`config.mk`:
```
export PLATFORM = ihp-sg13g2
export DESIGN_NAME = hex_count_ctrl
export DESIGN_NICKNAME = d
export VERILOG_FILES = /design/src/rtl/hex_count_ctrl.sv
export SDC_FILE = /design/constraint.sdc
export NUM_CORES = 1
export LEC_CHECK = 0
export BUFFER_PORTS_ARGS = -buffer_cell sg13g2_buf_4
export CAP_MARGIN = 15
export CORE_MARGIN = 18
export CORE_UTILIZATION = 49
export CTS_BUF_LIST = sg13g2_buf_2 sg13g2_buf_4 sg13g2_buf_8
export CTS_CLUSTER_DIAMETER = 80
export DETAILED_ROUTE_END_ITERATION = 8
export PLACE_DENSITY = 0.67
export SLEW_MARGIN = 15
export SYNTH_ARGS = -nofsm -noshare
export SYNTH_HDL_FRONTEND = slang
export SYNTH_SLANG_ARGS = --single-unit
export TNS_END_PERCENT = 50
```
`constraint.sdc`:
```
create_clock -name clk_in -period 2.6 [get_ports clk_in]
set_input_delay 0.26 -clock clk_in [delete_from_list [all_inputs] [get_ports clk_in]]
set_output_delay 0.26 -clock clk_in [all_outputs]
set_load 0.05 [all_outputs]
```
`src/rtl/hex_count_ctrl.sv`:
```
`default_nettype none
// +----------------------------------------------------------------------------+
// | Module  : hex_count_ctrl                                                   |
// | Brief   : Run/pause/step sequencer with programmable tick divider and      |
// |           up/down hex count. Define HEX_CTRL_STEP_EN to enable step_in.    |
// | Revision: 1.0 - initial release                                            |
// +----------------------------------------------------------------------------+
module hex_count_ctrl #(
    parameter int PERIOD_W       = 25,
    parameter int DEFAULT_PERIOD = 12000000,
    parameter int CNT_W          = 4
) (
    input  logic                clk_in,
    input  logic                rst_n_in,
    input  logic                start_in,
    input  logic                stop_in,
    input  logic                step_in,
    input  logic                dir_in,
    input  logic [PERIOD_W-1:0] period_in,
    input  logic                period_load_in,
    output logic                period_ack_out,
    output logic                tick_out,
    output logic [CNT_W-1:0]    count_out,
    output logic                wrap_out,
    output logic [1:0]          state_out
);

    localparam logic [1:0] c_idle  = 2'b00;
    localparam logic [1:0] c_run   = 2'b01;
    localparam logic [1:0] c_pause = 2'b10;
    localparam logic [1:0] c_step  = 2'b11;

    localparam logic [PERIOD_W-1:0] c_default_period = PERIOD_W'(DEFAULT_PERIOD);
    localparam logic [PERIOD_W-1:0] c_min_period     = PERIOD_W'(2);
    localparam logic [PERIOD_W-1:0] c_period_one     = PERIOD_W'(1);
    localparam logic [PERIOD_W-1:0] c_period_zero    = '0;
    localparam logic [CNT_W-1:0]    c_cnt_one        = CNT_W'(1);
    localparam logic [CNT_W-1:0]    c_cnt_zero       = '0;
    localparam logic [CNT_W-1:0]    c_cnt_max        = '1;

    logic [1:0]          r_state_q,   w_state_d;
    logic [PERIOD_W-1:0] r_div_cnt_q, w_div_cnt_d;
    logic [PERIOD_W-1:0] r_period_q,  w_period_d;
    logic [CNT_W-1:0]    r_count_q,   w_count_d;
    logic                r_tick_q,    w_tick_d;
    logic                r_wrap_q,    w_wrap_d;
    logic                r_ack_q,     w_ack_d;

    logic                w_step_cmd;
    logic                w_idle_or_pause;
    logic                w_run_tick;
    logic                w_step_go;
    logic                w_load_ok;
    logic [PERIOD_W-1:0] w_period_clamped;

`ifdef HEX_CTRL_STEP_EN
    assign w_step_cmd = step_in;
`else
    assign w_step_cmd = step_in & 1'b0;
`endif

    assign w_idle_or_pause = (r_state_q == c_idle) || (r_state_q == c_pause);
    // A stop in the terminal-count cycle pauses before the tick can fire.
    assign w_run_tick = (r_state_q == c_run) && !stop_in &&
                        (r_div_cnt_q == (r_period_q - c_period_one));
    assign w_step_go  = w_idle_or_pause && w_step_cmd && !stop_in && !start_in;
    // Ack high blocks re-acceptance while the requester is still dropping its level.
    assign w_load_ok  = period_load_in && !r_ack_q && (w_idle_or_pause || w_run_tick);
    assign w_period_clamped = (period_in < c_min_period) ? c_min_period : period_in;

    // State and output registers
    always_ff @(posedge clk_in) begin
        if (!rst_n_in) begin
            r_state_q   <= c_idle;
            r_div_cnt_q <= c_period_zero;
            r_period_q  <= c_default_period;
            r_count_q   <= c_cnt_zero;
            r_tick_q    <= 1'b0;
            r_wrap_q    <= 1'b0;
            r_ack_q     <= 1'b0;
        end else begin
            r_state_q   <= w_state_d;
            r_div_cnt_q <= w_div_cnt_d;
            r_period_q  <= w_period_d;
            r_count_q   <= w_count_d;
            r_tick_q    <= w_tick_d;
            r_wrap_q    <= w_wrap_d;
            r_ack_q     <= w_ack_d;
        end
    end

    // Next state: stop > start > step
    always_comb begin
        w_state_d = r_state_q;
        case (r_state_q)
            c_idle: begin
                if (!stop_in) begin
                    if (start_in)        w_state_d = c_run;
                    else if (w_step_cmd) w_state_d = c_step;
                end
            end
            c_run: begin
                if (stop_in) w_state_d = c_pause;
            end
            c_pause: begin
                if (stop_in)         w_state_d = c_idle;
                else if (start_in)   w_state_d = c_run;
                else if (w_step_cmd) w_state_d = c_step;
            end
            c_step: begin
                w_state_d = c_pause;
            end
        endcase
    end

    // Divider, period, count and pulse outputs
    always_comb begin
        w_div_cnt_d = r_div_cnt_q;
        w_period_d  = r_period_q;
        w_count_d   = r_count_q;
        w_tick_d    = w_run_tick || w_step_go;
        w_wrap_d    = 1'b0;
        w_ack_d     = w_load_ok;

        case (r_state_q)
            c_idle: begin
                if (!stop_in && start_in) w_div_cnt_d = c_period_zero;
            end
            c_run: begin
                if (!stop_in) begin
                    w_div_cnt_d = w_run_tick ? c_period_zero : (r_div_cnt_q + c_period_one);
                end
            end
            c_pause: begin
                if (stop_in) begin
                    w_div_cnt_d = c_period_zero;
                    w_count_d   = c_cnt_zero;
                end
            end
            c_step: begin
                w_div_cnt_d = r_div_cnt_q;
            end
        endcase

        if (w_tick_d) begin
            if (dir_in) begin
                w_count_d = r_count_q - c_cnt_one;
                w_wrap_d  = (r_count_q == c_cnt_zero);
            end else begin
                w_count_d = r_count_q + c_cnt_one;
                w_wrap_d  = (r_count_q == c_cnt_max);
            end
        end

        if (w_load_ok) begin
            w_period_d  = w_period_clamped;
            w_div_cnt_d = c_period_zero;
        end
    end

    assign period_ack_out = r_ack_q;
    assign tick_out       = r_tick_q;
    assign count_out      = r_count_q;
    assign wrap_out       = r_wrap_q;
    assign state_out      = r_state_q;

endmodule
`default_nettype wire

```
==> results of run 1 <==
-- logic make-up (layout without fill, tap and decap cells) --
family	count (synthesis)	in the layout
and+or+nand+nor	229	229
DFF	59	59
xor gates and xnor gates	49	49
buffers and inverters	45	98
muxes	37	37
AOI/OAI and AO/OA	25	25
other	1	59
-- layout by cell type (no fill, tap or decap), types with 21 or more instances in the layout --
cell type  synthesis  routed
xor2_1            27      27
nor3_1            21      21
nor2_1            25      25
buf_4              1      41
mux2_1            36      36
nand2b_1          30      30
and2_1            39      39
dfrbpq_1          59      59
tiehi              1      59
xnor2_1           22      22
-- per-layer routing --
metal / vias up / global-route usage / routed length, microns
Metal5: - / 0 / 0
Metal4: 0 / 0 / 247
Metal3: 50 / 0.114 / 5320
Metal2: 1354 / 0.187 / 7230
Metal1: 1719 / - / -
-- path summary, 6_finish.rpt --
path,from,end,slack [ns],cells past startpoint
worst min register to register,r_div_cnt_q[24]$_SDFFE_PP0P_,r_div_cnt_q[24]$_SDFFE_PP0P_,0.36,2
worst max register to register,r_period_q[2]$_SDFFE_PN0P_,r_period_q[23]$_SDFFE_PN1P_,0.24,10
worst min-delay path,stop_in,state_out[0]$_SDFFE_PN0P_,0.07,2
worst max-delay path,r_period_q[2]$_SDFFE_PN0P_,r_period_q[23]$_SDFFE_PN1P_,0.24,10
-- worst max-delay path: stages, from the launching register on --
cell and delay [ns]:
dfrbpq_1 0.24, nor4_2 0.37, nand4_1 0.28, xnor2_1 0.16
o21ai_1 0.17, and4_1 0.21, nand3_1 0.18, a21oi_1 0.12
buf_2 0.15, buf_2 0.17, mux2_1 0.19
-- layout make-up --
class | instances | area (sq um)
Tie cell | 59 | 428
Clock buffer | 17 | 392
Sequential cell | 59 | 2890
Clock inverter | 5 | 27.2
Fill cell | 779 | 5800
Multi-Input combinational cell | 340 | 3860
Timing Repair Buffer | 63 | 758
Inverter | 13 | 70.8
-- metrics by stage --
stage / cell area, sq um / total power, mW / hold slack, ns
6_report: 8430 / 2.22 / 0.0733
5_1_grt: 8430 / 2.31 / 0.0391
4_1_cts: 8430 / 2.24 / 0.0590
3_5_place_dp: 8010 / 1.49 / 0.350
3_3_place_gp: 8010 / 1.48 / 0.348
2_1_floorplan: 7690 / 1.45 / 0.319
-- state kept, by name, indices dropped and copies added, names as in the netlist --
name	count
r_div_cnt_q	25
r_period_q	25
count_out	4
state_out	2
period_ack_out	1
tick_out	1
wrap_out	1
-- where the power goes --
| part | total [mW] | internal (mW) | switching (mW) |
|---|---|---|---|
| clock | 0.745 | 0.469 | 0.276 |
| combinational | 0.203 | 0.102 | 0.101 |
| sequential | 1.27 | 1.25 | 0.0256 |
==> key figures, run 1 <==
Drt
  • Via count: around 3100
  • DR WL/cell: ~23 microns
  • Final WL: between 10 and 15 mm
  • DRC: 0
  • First-pass DRT Iterations: 4
  • Routed Antenna Nets: 0
  • Via/cell ratio: 5.62
  • Initial DRC Count: roughly 140

Synthesis
  • Largest family of logic cells by synthesized area: simple AND/OR/NAND/NOR gates
  • Synthesized area per cell: 16.3 sq um
  • Count leader, synth: dfrbpq_1
  • Ys flop type: dfrbpq_1
  • Compound-Gate Fraction of Synth Area: 0.0344
  • Synth cell count leaders: dfrbpq_1 (59), and2_1 (39), mux2_1 (36), nand2b_1 (30), xor2_1 (27)
  • Synth top area share: 0.398
  • Synth area leader: dfrbpq_1
  • Synth area leaders: dfrbpq_1 (40%), mux2_1 (9.0%), xor2_1 (5.4%), and2_1 (4.9%), xnor2_1 (4.4%)
  • Post-synthesis sequential area ratio: 0.398
  • Xor-xnor portion of the synthesized cell area: 0.0979
  • Yosys reg bits: between 50 and 60
  • Ys Warns: 1
  • Simple-gate area share of the yosys netlist: 0.306
  • Post-synthesis mux area share: 0.0926
  • Post-Syn Instances: between 400 and 500
  • Yosys cell types: 34
  • Synthesized area: 0.00727 sq mm

Finish
  • Layout Area Growth over Synthesis: 15.9%
  • Antenna fix cells: 0
  • Final Non-Filler Cells: 556
  • Layout cell share with drive strength beyond 1: 0.158
  • Fin util: 0.592
  • Final #Nets: 585

Timing
  • Final min period: between 2 and 2.5 ns
  • Fin Setup TNS: 0 ns
  • Setup violators final: 0
  • Pins over their fanout limit: 1
  • Rel. slew slack: 0.839
  • Slew @ Worst Pin: just over 0.4 ns
  • Layout Skew: around 0.0081 ns
  • Hold Vio Cnt, Final: 0
  • Final period util: 0.908
  • FMAX: 423 MHz
  • Worst setup margin: 0.238 ns
  • Pins Over Slew Limit: 0
  • RSZ-0062 raised after global routing: false

Placement
  • Routability Congestion: 0.490
  • Dpl ws: 0.234 ns
  • Hpwl dp: 9.98 mm
  • IO Port Bufs: 39
  • DP Cell Count: 534

Outcome
  • Violated checks: fanout limit
  • Outcome: finished, violations left

Floorplanning
  • Vert. Die Dim: between 150 and 200 microns
  • Initial Utilization: 0.511
  • Full die area: about 0.025 sq mm
  • Die X: 158 microns
  • I/O Pins: slightly above 40
  • Tapcells: 0
  • Rows: 31
  • Total core area: 0.0142 sq mm

Clock tree
  • # hold bufs at CTS: 0
  • Clock transition at the registers of the reported paths: 0.03 ns
  • Max Root-Sink Buffers: 2
  • H-tree lvl count: 4
  • CTS tree: built
  • Inserted Clock Buffers: 17
  • Post-CTS Setup Inserts: 0
  • Later-pin clock latency in the skew report: around 0.33 ns
  • Clock root buffer: buf_4
  • CTS sink count: 59
  • # resized after CTS: 0

Global routing
  • Largest net degree at the start of global routing: 17
  • Gr ovfl total: 0
  • First-pass GRT wire length: 20.4 mm
  • Aggregate global-route resource usage: 0.0733
  • Initial antenna violation count: 0
  • Vias in the first global route: between 3000 and 4000

Worst setup path
  • Worst EP required: about 2.8 ns
  • Crit Path Max Fanout: 8
  • Worst setup EP type: flop
  • Kind of critical path: reg2reg
  • Data arrival time of the worst path: about 2.6 ns
  • Worst Setup Start Kind: flop

Power
  • Leakage: 404 nW
  • Power Dens Cells: between 200 and 300 mW/mm^2
  • VDD IR max: between 5 and 6 mV

Hold path
  • Worst Hold Class: in2reg

Run
  • MaxCap Viol Count: 0
No activity file was read; power rests on OpenSTA's default activity.
==> run 2, diff against run 1 <==
--- a/config.mk
+++ b/config.mk
@@ -12,6 +12,7 @@
 export CTS_BUF_LIST = sg13g2_buf_2 sg13g2_buf_4 sg13g2_buf_8
 export CTS_CLUSTER_DIAMETER = 80
 export DETAILED_ROUTE_END_ITERATION = 8
+export HOLD_SLACK_MARGIN = 0.12
 export PLACE_DENSITY = 0.67
 export SLEW_MARGIN = 15
 export SYNTH_ARGS = -nofsm -noshare
==> key figures, run 2 (same netlist as run 1, synthesis figures left out) <==
Drt
  • First-pass DRT Iterations: 4 (unchanged)
  • Routed Antenna Nets: 0 (unchanged)
  • DRC: 0 (unchanged)
  • Via/cell ratio: 5.65 (+0.56%)
  • Metal3 wire length: 5.36 mm (+0.85%)
  • Initial DRC Count: 142 (-1.4%)
  • DR WL/cell: 23.0 microns (about the same)
  • Wire length on Metal2: 7.16 mm (-1.1%)
  • Final WL: 12.8 mm (+0.13%)
  • Via count: 3146 (+0.74%)
  • Routed length on Metal4: 293 microns (+19%)

Clock tree
  • Later-pin clock latency in the skew report: 0.33 ns (about the same)
  • # hold bufs at CTS: 1 (+1)
  • CTS tree: built
  • # resized after CTS: 0 (unchanged)
  • CTS sink count: 59 (unchanged)
  • Post-CTS Setup Inserts: 0 (unchanged)
  • H-tree lvl count: 4 (unchanged)
  • Inserted Clock Buffers: 17 (unchanged)
  • Clock root buffer: buf_4
  • Max Root-Sink Buffers: 2 (unchanged)
  • Clock transition at the registers of the reported paths: 0.03 ns (about the same)

Floorplanning
  • I/O Pins: 41 (unchanged)
  • Full die area: 0.0249 sq mm (unchanged)
  • Total core area: 0.0142 sq mm (unchanged)
  • Vert. Die Dim: 158 microns (unchanged)
  • Die X: 158 microns (unchanged)
  • Rows: 31 (unchanged)
  • Initial Utilization: 0.511 (unchanged)
  • Tapcells: 0 (unchanged)

Finish
  • Fin area: 0.00844 sq mm (+0.19%)
  • Layout cell share with drive strength beyond 1: 0.158 (-0.000284)
  • Final Non-Filler Cells: 557 (+0.18%)
  • Antenna fix cells: 0 (unchanged)
  • Most frequent cells in the layout: dfrbpq_1 (59), tiehi (59), buf_4 (41)
  • Fin util: 0.593 (+0.00115)
  • Final #Nets: 586 (+0.17%)
  • Layout Area Growth over Synthesis: 16.2%

Timing
  • Fin Setup TNS: 0 ns (unchanged)
  • Slew @ Worst Pin: 0.400 ns (-0.00295 ns)
  • RSZ-0062 raised after global routing: false
  • Layout Skew: 0.00670 ns (-0.00137 ns)
  • Final min period: 2.35 ns (-0.00701 ns)
  • Hold Vio Cnt, Final: 0 (unchanged)
  • Pins over their fanout limit: 1 (unchanged)
  • Pins Over Slew Limit: 0 (unchanged)
  • Rel. slew slack: 0.840 (+0.00118)
  • Final period util: 0.906 (-0.00270)
  • FMAX: 425 MHz (+0.30%)
  • Setup violators final: 0 (unchanged)
  • Worst setup margin: 0.245 ns (+0.00701 ns)
  • Hold slack: 0.152 ns (+0.0782 ns)

Power
  • Power Total: 2.22 mW (+0.14%)
  • Leakage: 403 nW (about the same)
  • VDD IR max: 5.80 mV (-0.17%)
  • Power Dens Cells: 263 mW/mm^2 (about the same)

Outcome
  • Outcome: finished, violations left
  • Violated checks: fanout limit

Global routing
  • Largest net degree at the start of global routing: 17 (unchanged)
  • First-pass GRT wire length: 20.5 mm (+0.14%)
  • Initial antenna violation count: 0 (unchanged)
  • Vias in the first global route: 3188 (+0.19%)
  • Aggregate global-route resource usage: 0.0733 (+0.0000807)
  • Gr ovfl total: 0 (unchanged)

Placement
  • Placed instance area: 0.00801 sq mm (unchanged)
  • Hpwl dp: 9.98 mm (unchanged)
  • Dpl ws: 0.234 ns (unchanged)
  • Routability Congestion: 0.490 (unchanged)
  • DP Cell Count: 534 (unchanged)
  • IO Port Bufs: 39 (unchanged)

Run
  • MaxCap Viol Count: 0 (unchanged)

Worst setup path
  • Worst setup EP type: flop
  • Crit Path Max Fanout: 8 (unchanged)
  • Worst EP required: 2.81 ns (about the same)
  • Kind of critical path: reg2reg
  • Worst Setup Start Kind: flop
  • Data arrival time of the worst path: 2.57 ns (about the same)

Hold path
  • Worst Hold Class: in2reg
[run 2: area by class of cell]
cell class / count / area (sq um)
Timing Repair Buffer: 64 / 775
Clock buffer: 17 / 392
Clock inverter: 5 / 27.2
Tie cell: 59 / 428
Fill cell: 777 / 5790
Sequential cell: 59 / 2890
Inverter: 13 / 70.8
Multi-Input combinational cell: 340 / 3860
[run 2: per-layer routing]
metal	vias to the layer above	share of wire	track usage
Metal3	53	0.42	0.114
Metal4	0	0.023	0
Metal1	1720	-	-
Metal2	1373	0.56	0.187
Metal5	-	0	0
[run 2: worst paths after layout]
kind / slack [ns] / cells after the start / start / end
min: 0.15 / 4 / start_in / state_out[1]$_SDFFE_PN0P_
max: 0.25 / 10 / r_period_q[2]$_SDFFE_PN0P_ / r_period_q[7]$_SDFFE_PN0P_
min reg2reg: 0.36 / 2 / r_div_cnt_q[24]$_SDFFE_PP0P_ / r_div_cnt_q[24]$_SDFFE_PP0P_
max reg2reg: 0.25 / 10 / r_period_q[2]$_SDFFE_PN0P_ / r_period_q[7]$_SDFFE_PN0P_
[run 2: power by group]
part,switching [mW],internal (mW)
registers,0.0259,1.25
clock network,0.277,0.469
logic,0.102,0.103
[run 2: critical path, stage by stage, from the launching register on]
cell,delay (ns)
dfrbpq_1,0.24
nor4_2,0.37
nand4_1,0.28
xnor2_1,0.15
o21ai_1,0.17
and4_1,0.21
nand3_1,0.18
a21oi_1,0.12
buf_2,0.15
buf_2,0.18
mux2_1,0.18
==> run 3, diff against run 2 <==
--- a/config.mk
+++ b/config.mk
@@ -5,15 +5,15 @@
 export SDC_FILE = /design/constraint.sdc
 export NUM_CORES = 1
 export LEC_CHECK = 0
-export BUFFER_PORTS_ARGS = -buffer_cell sg13g2_buf_4
 export CAP_MARGIN = 15
 export CORE_MARGIN = 18
 export CORE_UTILIZATION = 49
 export CTS_BUF_LIST = sg13g2_buf_2 sg13g2_buf_4 sg13g2_buf_8
 export CTS_CLUSTER_DIAMETER = 80
 export DETAILED_ROUTE_END_ITERATION = 8
+export DONT_BUFFER_PORTS = 1
 export HOLD_SLACK_MARGIN = 0.12
-export PLACE_DENSITY = 0.67
+export PLACE_DENSITY = 0.64
 export SLEW_MARGIN = 15
 export SYNTH_ARGS = -nofsm -noshare
 export SYNTH_HDL_FRONTEND = slang
==> key figures, run 3 (same netlist as run 1, synthesis figures left out) <==
Placement
  • Routability Congestion: 0.504 (+2.8%)
  • IO Port Bufs: 0 (-100%)
  • Dpl ws: 0.264 ns (+0.0293 ns)
  • Hpwl dp: 9.98 mm (about the same)

Worst setup path
  • RR Startpoint: r_period_q[2]$_SDFFE_PN0P_
  • Data arrival time of the worst path: 2.52 ns (-0.05 ns)
  • Critical path cell sequence: nor4_2 -> buf_1 -> nand4_1 -> xnor2_1 -> o21ai_1 -> and4_1 -> nand3_1 -> a21oi_1 -> buf_2 -> buf_1 -> mux2_1
  • Delay-heaviest family, CP: simple AND/OR/NAND/NOR gates
  • Worst setup EP type: flop
  • CP max stage cell: nor4_2
  • CP max stage delay: 0.30 ns (-0.07 ns)
  • Worst Setup Start Kind: flop
  • Kind of critical path: reg2reg
  • Crit Path Max Fanout: 8 (unchanged)
  • WP buf/inv: 3 (+1)
  • Top cell by count, worst path: buf_1
  • Critical Path Start: r_period_q[2]$_SDFFE_PN0P_
  • Worst EP required: 2.81 ns (about the same)

Clock tree
  • Inserted Clock Buffers: 17 (unchanged)
  • CTS tree: built
  • Clock transition at the registers of the reported paths: 0.04 ns (about the same)
  • Max Root-Sink Buffers: 2 (unchanged)
  • CTS sink count: 59 (unchanged)
  • Later-pin clock latency in the skew report: 0.33 ns (about the same)
  • Clock root buffer: buf_4
  • H-tree lvl count: 4 (unchanged)

Power
  • Power Dens Cells: 268 mW/mm^2 (+1.7%)
  • Leakage: 411 nW (+1.9%)
  • VDD IR max: 5.46 mV (-5.9%)
  • Power Total: 2.21 mW (-0.64%)
  • NetSw: 0.394 mW (-2.6%)
  • Sw frac: 0.178 (-0.00354)
  • Pint: 1.82 mW (-0.21%)
  • Combinational fraction of design power: 0.085 (-0.007)
  • Sequential share of power: 0.577 (+0.005)
  • Clock group share of total power: 0.337 (about the same)

Timing
  • RSZ-0062 raised after global routing: false
  • Final period util: 0.886 (-0.0198)
  • FMAX: 434 MHz (+2.2%)
  • Rel. slew slack: 0.859 (+0.0187)
  • Slew @ Worst Pin: 0.353 ns (-0.0468 ns)
  • Fin Setup TNS: 0 ns (unchanged)
  • Setup violators final: 0 (unchanged)
  • Final min period: 2.30 ns (-0.0515 ns)
  • Pins over their fanout limit: 1 (unchanged)
  • Layout Skew: 0.00494 ns (-0.00176 ns)
  • Pins Over Slew Limit: 0 (unchanged)
  • Hold Vio Cnt, Final: 0 (unchanged)
  • Worst setup margin: 0.297 ns (+0.0515 ns)

Hold path
  • Worst Hold Class: in2reg
  • Worst Min Path Start: rst_n_in

Floorplanning
  • Full die area: 0.0249 sq mm (unchanged)
  • Tapcells: 0 (unchanged)
  • Rows: 31 (unchanged)
  • Initial Utilization: 0.511 (unchanged)
  • I/O Pins: 41 (unchanged)
  • Vert. Die Dim: 158 microns (unchanged)
  • Total core area: 0.0142 sq mm (unchanged)
  • Die X: 158 microns (unchanged)

Drt
  • DR WL/cell: 24.4 microns (+6.3%)
  • DRC: 0 (unchanged)
  • Via count: 3124 (-0.70%)
  • Via/cell ratio: 5.81 (+2.8%)
  • Initial DRC Count: 180 (+27%)
  • First-pass DRT Iterations: 4 (unchanged)
  • Final WL: 13.2 mm (+2.6%)
  • Routed Antenna Nets: 0 (unchanged)

Global routing
  • Gr ovfl total: 0 (unchanged)
  • Aggregate global-route resource usage: 0.0764 (+0.00303)
  • First-pass GRT wire length: 21.1 mm (+3.2%)
  • Initial antenna violation count: 0 (unchanged)
  • Vias in the first global route: 3272 (+2.6%)
  • Largest net degree at the start of global routing: 51 (+34)

Finish
  • Final #Nets: 567 (-3.2%)
  • Filler cells: 791 (+1.8%)
  • Layout cell share with drive strength beyond 1: 0.0911 (-0.0669)
  • Layout Area Growth over Synthesis: 13.5%
  • Antenna fix cells: 0 (unchanged)
  • Most frequent cells in the layout: dfrbpq_1 (59), tiehi (59), and2_1 (39)

Run
  • MaxCap Viol Count: 0 (unchanged)

Outcome
  • Violated checks: fanout limit
  • Outcome: finished, violations left
run 3: cell count changes in the layout (fill, tap and decap cells not counted):
cell           delta
buf_1             -3
dlygate4sd3_1    +24
nor4_1            -1
nor4_2            +1
buf_2             -1
buf_4            -39
run 3: power by group through the flow:
stage               Sequential (mW)  Clock, mW  Combinational (mW)
floorplan                      1.28          0               0.170
global placement               1.29          0               0.157
detailed placement             1.29          0               0.161
CTS                            1.28      0.762               0.183
global route                   1.28      0.803               0.208
finish                         1.28      0.746               0.189
run 3: final timing paths:
check / to / slack (ns) / depth (start not counted)
max reg2reg: r_period_q[11]$_SDFFE_PN1P_ / 0.30 / 11
min reg2reg: r_div_cnt_q[24]$_SDFFE_PP0P_ / 0.37 / 2
max: r_period_q[11]$_SDFFE_PN1P_ / 0.30 / 11
min: r_period_q[23]$_SDFFE_PN1P_ / 0.11 / 2
run 3: timing repair:
item,CTS,global route
hold endpoints to repair,21,3
hold buffers,22,3
gates resized for setup,0,1
setup buffers,0,2
endpoints found under the setup margin,0,4
run 3: worst reg2reg max path: stages, from the launching register on:
cell	delay (ns)
dfrbpq_1	0.24
nor4_2	0.30
buf_1	0.15
nand4_1	0.18
xnor2_1	0.14
o21ai_1	0.15
and4_1	0.21
nand3_1	0.17
a21oi_1	0.15
buf_2	0.19
buf_1	0.14
mux2_1	0.17
run 3: routing by layer:
metal	up-vias	track usage	wire length [microns]
Metal1	1677	-	-
Metal2	1387	0.189	6910
Metal3	60	0.123	5850
Metal4	0	0	392
Metal5	-	0	0
run 3: area by class of cell:
type / count / area (sq um) / share of cell area
Timing Repair Buffer: 45 / 570 / 0.0691
Clock buffer: 17 / 392 / 0.0475
Clock inverter: 5 / 27.2 / 0.00330
Multi-Input combinational cell: 340 / 3870 / 0.469
Inverter: 13 / 70.8 / 0.00858
Sequential cell: 59 / 2890 / 0.350
Tie cell: 59 / 428 / 0.0519
run 3: through the flow:
stage	hold WS, ns	instance area [sq um]	util	instances
after global routing	0.122	8250	0.580	538
after detailed placement	0.325	7400	0.520	489
final	0.112	8250	0.580	538
after floorplan	0.319	7690	-	503
after CTS	0.121	8170	0.574	533
after global placement	0.322	7400	0.520	489
